**src/rtl/priority_encoder_83_reg_if.sv**
```systemverilog
// Request-vector / encoded-index bundle for the registered priority encoder.
//   data_in : request vector, driven by the requester (master)
//   out     : registered index of the highest set request bit, driven by the encoder (slave)
//   valid   : registered, 1 when any request bit was set, driven by the encoder (slave)
interface priority_encoder_83_reg_if #(
  parameter int unsigned IN_WIDTH  = 8,
  parameter int unsigned OUT_WIDTH = 3
);

  logic [IN_WIDTH-1:0]  data_in;
  logic [OUT_WIDTH-1:0] out;
  logic                 valid;

  modport master (
    output data_in,
    input  out,
    input  valid
  );

  modport slave (
    input  data_in,
    output out,
    output valid
  );

endinterface

```
**src/rtl/priority_encoder_83_reg.sv**
```systemverilog
// Registered MSB-first priority encoder.
// Each rising edge captures the index of the highest set bit of data_in on
// out, and the OR of data_in on valid. Latency is one cycle, with one new
// input accepted every cycle. Downstream logic must qualify out with valid.
//   clk : rising-edge clock
//   rst : synchronous active-high reset; clears out and valid
//   bus : data_in in; out and valid registered out
module priority_encoder_83_reg #(
  parameter int unsigned IN_WIDTH  = 8,
  parameter int unsigned OUT_WIDTH = 3
) (
  input  logic                          clk,
  input  logic                          rst,
  priority_encoder_83_reg_if.slave      bus
);

  logic [OUT_WIDTH-1:0] out_d, out_q;
  logic                 valid_d, valid_q;

  // Scan from LSB to MSB. The last set bit seen wins, so higher bits take priority.
  always_comb begin
    out_d   = '0;
    valid_d = |bus.data_in;
    for (int unsigned i = 0; i < IN_WIDTH; i++) begin
      if (bus.data_in[i]) begin
        out_d = OUT_WIDTH'(i);
      end
    end
  end

  // Output register. Reset takes precedence over data_in.
  always_ff @(posedge clk) begin
    if (rst) begin
      out_q   <= '0;
      valid_q <= 1'b0;
    end else begin
      out_q   <= out_d;
      valid_q <= valid_d;
    end
  end

  assign bus.out   = out_q;
  assign bus.valid = valid_q;

endmodule

```
**src/flat_wrapper.sv**
```systemverilog
// flat-port wrapper written by rule: the top's interface ports become plain ports
module priority_encoder_83_reg_flat 
#(
  parameter int unsigned IN_WIDTH  = 8,
  parameter int unsigned OUT_WIDTH = 3
)
  (clk, rst, bus_data_in, bus_out, bus_valid);
  priority_encoder_83_reg_if #(.IN_WIDTH(IN_WIDTH), .OUT_WIDTH(OUT_WIDTH)) bus_i ();
  input  logic clk;
  input  logic rst;
  input wire logic [$bits(bus_i.data_in)-1:0] bus_data_in;
  output wire logic [$bits(bus_i.out)-1:0] bus_out;
  output wire logic [$bits(bus_i.valid)-1:0] bus_valid;
  assign bus_i.data_in = bus_data_in;
  assign bus_out = bus_i.out;
  assign bus_valid = bus_i.valid;
  priority_encoder_83_reg #(.IN_WIDTH(IN_WIDTH), .OUT_WIDTH(OUT_WIDTH)) u_core (.clk(clk), .rst(rst), .bus(bus_i));
endmodule
```
**config.mk**
```make
export PLATFORM = ihp-sg13g2
export DESIGN_NAME = priority_encoder_83_reg_flat
export DESIGN_NICKNAME = d
export VERILOG_FILES = /design/src/rtl/priority_encoder_83_reg_if.sv /design/src/rtl/priority_encoder_83_reg.sv /design/src/flat_wrapper.sv
export SDC_FILE = /design/constraint.sdc
export NUM_CORES = 1
export LEC_CHECK = 0
export ABC_AREA = 0
export BUFFER_PORTS_ARGS = -buffer_cell sg13g2_buf_2
export CORE_AREA = 30 30 93 96
export CTS_BUF_LIST = sg13g2_buf_16
export CTS_CLUSTER_DIAMETER = 40
export DETAILED_ROUTE_END_ITERATION = 8
export DIE_AREA = 0 0 123 126
export GPL_TIMING_DRIVEN = 0
export PLACE_DENSITY = 0.3
export SLEW_MARGIN = 20
export SYNTH_ARGS = -nofsm -noshare
export SYNTH_HDL_FRONTEND = slang
export SYNTH_SLANG_ARGS = --single-unit
```
**constraint.sdc**
```tcl
create_clock -name clk -period 0.8 [get_ports clk]
set_input_delay 0.24 -clock clk [delete_from_list [all_inputs] [get_ports clk]]
set_output_delay 0.24 -clock clk [all_outputs]
set_load 0.005 [all_outputs]
```
==> flow_summary.json <==
{
  "status": "complete, no violations",
  "cts_tree": "done",
  "setup_viol": 0,
  "relSlewSlack": 0.9600,
  "die_x_um": 123,
  "p_per_area_nw_per_um2": 1550,
  "grt_max_degree": 6,
  "path_delay_family": "simple AND/OR/NAND/NOR gates",
  "start_util": 0.08824,
  "min_path_type": "input port to flop",
  "drive_gt1_frac": 0.5128,
  "cpPeakStageDelay_ps": 130,
  "worstHoldEndpoint": "u_core.bus.out[2]",
  "fin_hold_ws_ps": 282.3,
  "die_area_um2": 15500,
  "nets": 51,
  "leakagePower_nw": 212.9,
  "dr.pass1.iters": 2,
  "worstPathArrival_ps": 600,
  "yosysTopAreaCell": "dfrbpq_1",
  "die_y_um": 126,
  "io_buffers": 13,
  "cts-hold-fix-buffers": 0,
  "core_area_um2": 4010,
  "cts.reportedPaths.clkPinSlew_ps": 20,
  "drc": 0,
  "grt-ovfl-total": 0,
  "cts_resized": 0,
  "wl_per_cell_um": 26.31,
  "hold_path_depth": 2,
  "fanout_violations": 0,
  "vias": 186,
  "synth_top_area_share": 0.5538,
  "gp_congestion": 0.5017,
  "timing.final.crit_share": 0.7470,
  "cp-end-kind": "flop",
  "layoutNonFillerInstCount": 39,
  "diodes": 0,
  "clock_path_buffers": 2,
  "io_pins": 14,
  "tightest_slew_ps": 100.3,
  "period_minus_slack_ps": 597.6,
  "hold_viol": 0,
  "synth_area_um2": 353.8,
  "ys_ff_latch": 4,
  "path_buf_inv": 1,
  "synth_area_leaders": "dfrbpq_1, o21ai_1, nor2_2",
  "antenna_left": 0,
  "vias_per_cell": 4.769,
  "vdd_drop_max_mv": 5.618,
  "dr.first_iter.drc_count": 1,
  "cts_inserted_buffers": 3,
  "multi_input_area_um2": 145.2,
  "grt_pass1_wl_um": 1468,
  "crit_chain": "buf_2, nor4_2, nor2_1, or2_1",
  "critPathKind": "input port to flop",
  "start_kind": "input port",
  "syn_to_final_growth_pct": 77.95,
  "cts.sinks": 4,
  "worst_path_max_delay_cell": "nor4_2",
  "seq_area_frac_synth": 0.5538,
  "fill_cells": 310,
  "maxCapViolations": 0,
  "worstPathMaxFanout": 3,
  "avgSynthCellArea_um2": 17.69,
  "yosysWarnings": 1,
  "max_freq_mhz": 1673,
  "rows": 17,
  "grt_antenna_before_repair": 0,
  "maxSlewViolCount": 0,
  "fin_tns_setup_ps": 0,
  "regArea_um2": 196.0,
  "worst_hold_startpoint": "rst",
  "well_tap_count": 0,
  "synth.distinct_cells": 13,
  "syn_inst": 20,
  "routed_wl_um": 1026,
  "cts_max_level": 1,
  "rsz0062_at_grt": "no",
  "first_global_vias": 228,
  "clock-root-buffer": "buf_16",
  "grt_util_all_layers": 0.01037,
  "cts_setup_buffers": 0,
  "worst-endpoint-required_ps": 800,
  "dp.cells": 36
}
## where the power goes
group          total [mW]  internal (mW)  switching (mW)
sequential          0.281          0.280         0.00161
combinational      0.0503         0.0262          0.0241
clock               0.645          0.543           0.101
total               0.976          0.849           0.127
## metal layers
metal / part of all wire / track usage / vias to the layer above / routed length [um]
Metal1: - / - / 104 / -
Metal2: 0.43 / 0.02121 / 82 / 444
Metal3: 0.57 / 0.02026 / 0 / 581
Metal4: 0 / 0 / 0 / 0
Metal5: 0 / 0 / - / 0
## worst max path at each step
stage	cells past startpoint	endpoint	slack [ps]	start
detailed placement	4	u_core.bus.valid	70	bus_data_in[2]
global route	4	u_core.bus.valid	180	bus_data_in[2]
global placement	4	u_core.bus.valid	70	bus_data_in[2]
finish	4	u_core.bus.valid	200	bus_data_in[2]
floorplan	3	u_core.bus.valid	190	bus_data_in[1]
CTS	1	bus_out[1]	200	u_core.bus.out[1]
## synthesized netlist by cell type
cell type,count
dfrbpq_1,4
a21oi_1,1
inv_1,1
o21ai_1,3
nand2_1,1
nor3_1,1
or2_1,1
nor2_2,2
nor2b_1,2
a21oi_2,1
tiehi,1
nor4_2,1
nor2_1,1
## cell type report
cell class              count  area share
flip-flops and latches      4      0.3112
multi-input cells          14      0.2305
clock buffers               3      0.2161
repair buffers             13      0.1873
tie cells                   4     0.04611
inverters                   1    0.008646
## placed cells by master (no fill, tap or decap)
master,synthesis,routed
nor2_2,2,2
tiehi,1,4
dfrbpq_1,4,4
nor2b_1,2,2
a21oi_1,1,1
buf_2,0,13
nor3_1,1,1
nor2_1,1,1
or2_1,1,1
a21oi_2,1,1
inv_1,1,1
buf_16,0,3
nor4_2,1,1
nand2_1,1,1
o21ai_1,3,3
## stage by stage
stage          utilization  power, mW  cell area (um2)  worst slack (ps)
6_report            0.1570     0.9760            629.6             202.4
5_1_grt             0.1570      1.003            629.6             178.5
4_1_cts             0.1570     0.9841            629.6             197.9
3_5_place_dp        0.1231     0.3351            493.5             73.85
3_3_place_gp        0.1231     0.3348            493.5             72.49
2_1_floorplan            -     0.2987            375.6             187.8
## cells by family (layout without fill, tap and decap cells)
logic type | Yosys count | count (layout) | synth area share
flip-flops | 4 | 4 | 0.5538
AND/OR/NAND/NOR | 9 | 9 | 0.2667
other | 1 | 4 | 0.02051
AO/OA/AOI/OAI | 5 | 5 | 0.1436
buffers and inverters | 1 | 17 | 0.01538
## registers in the layout (all words and copies together), names as in the netlist
register,cells
u_core.bus.out,3
u_core.bus.valid,1
(Power assumes the default switching activity.)
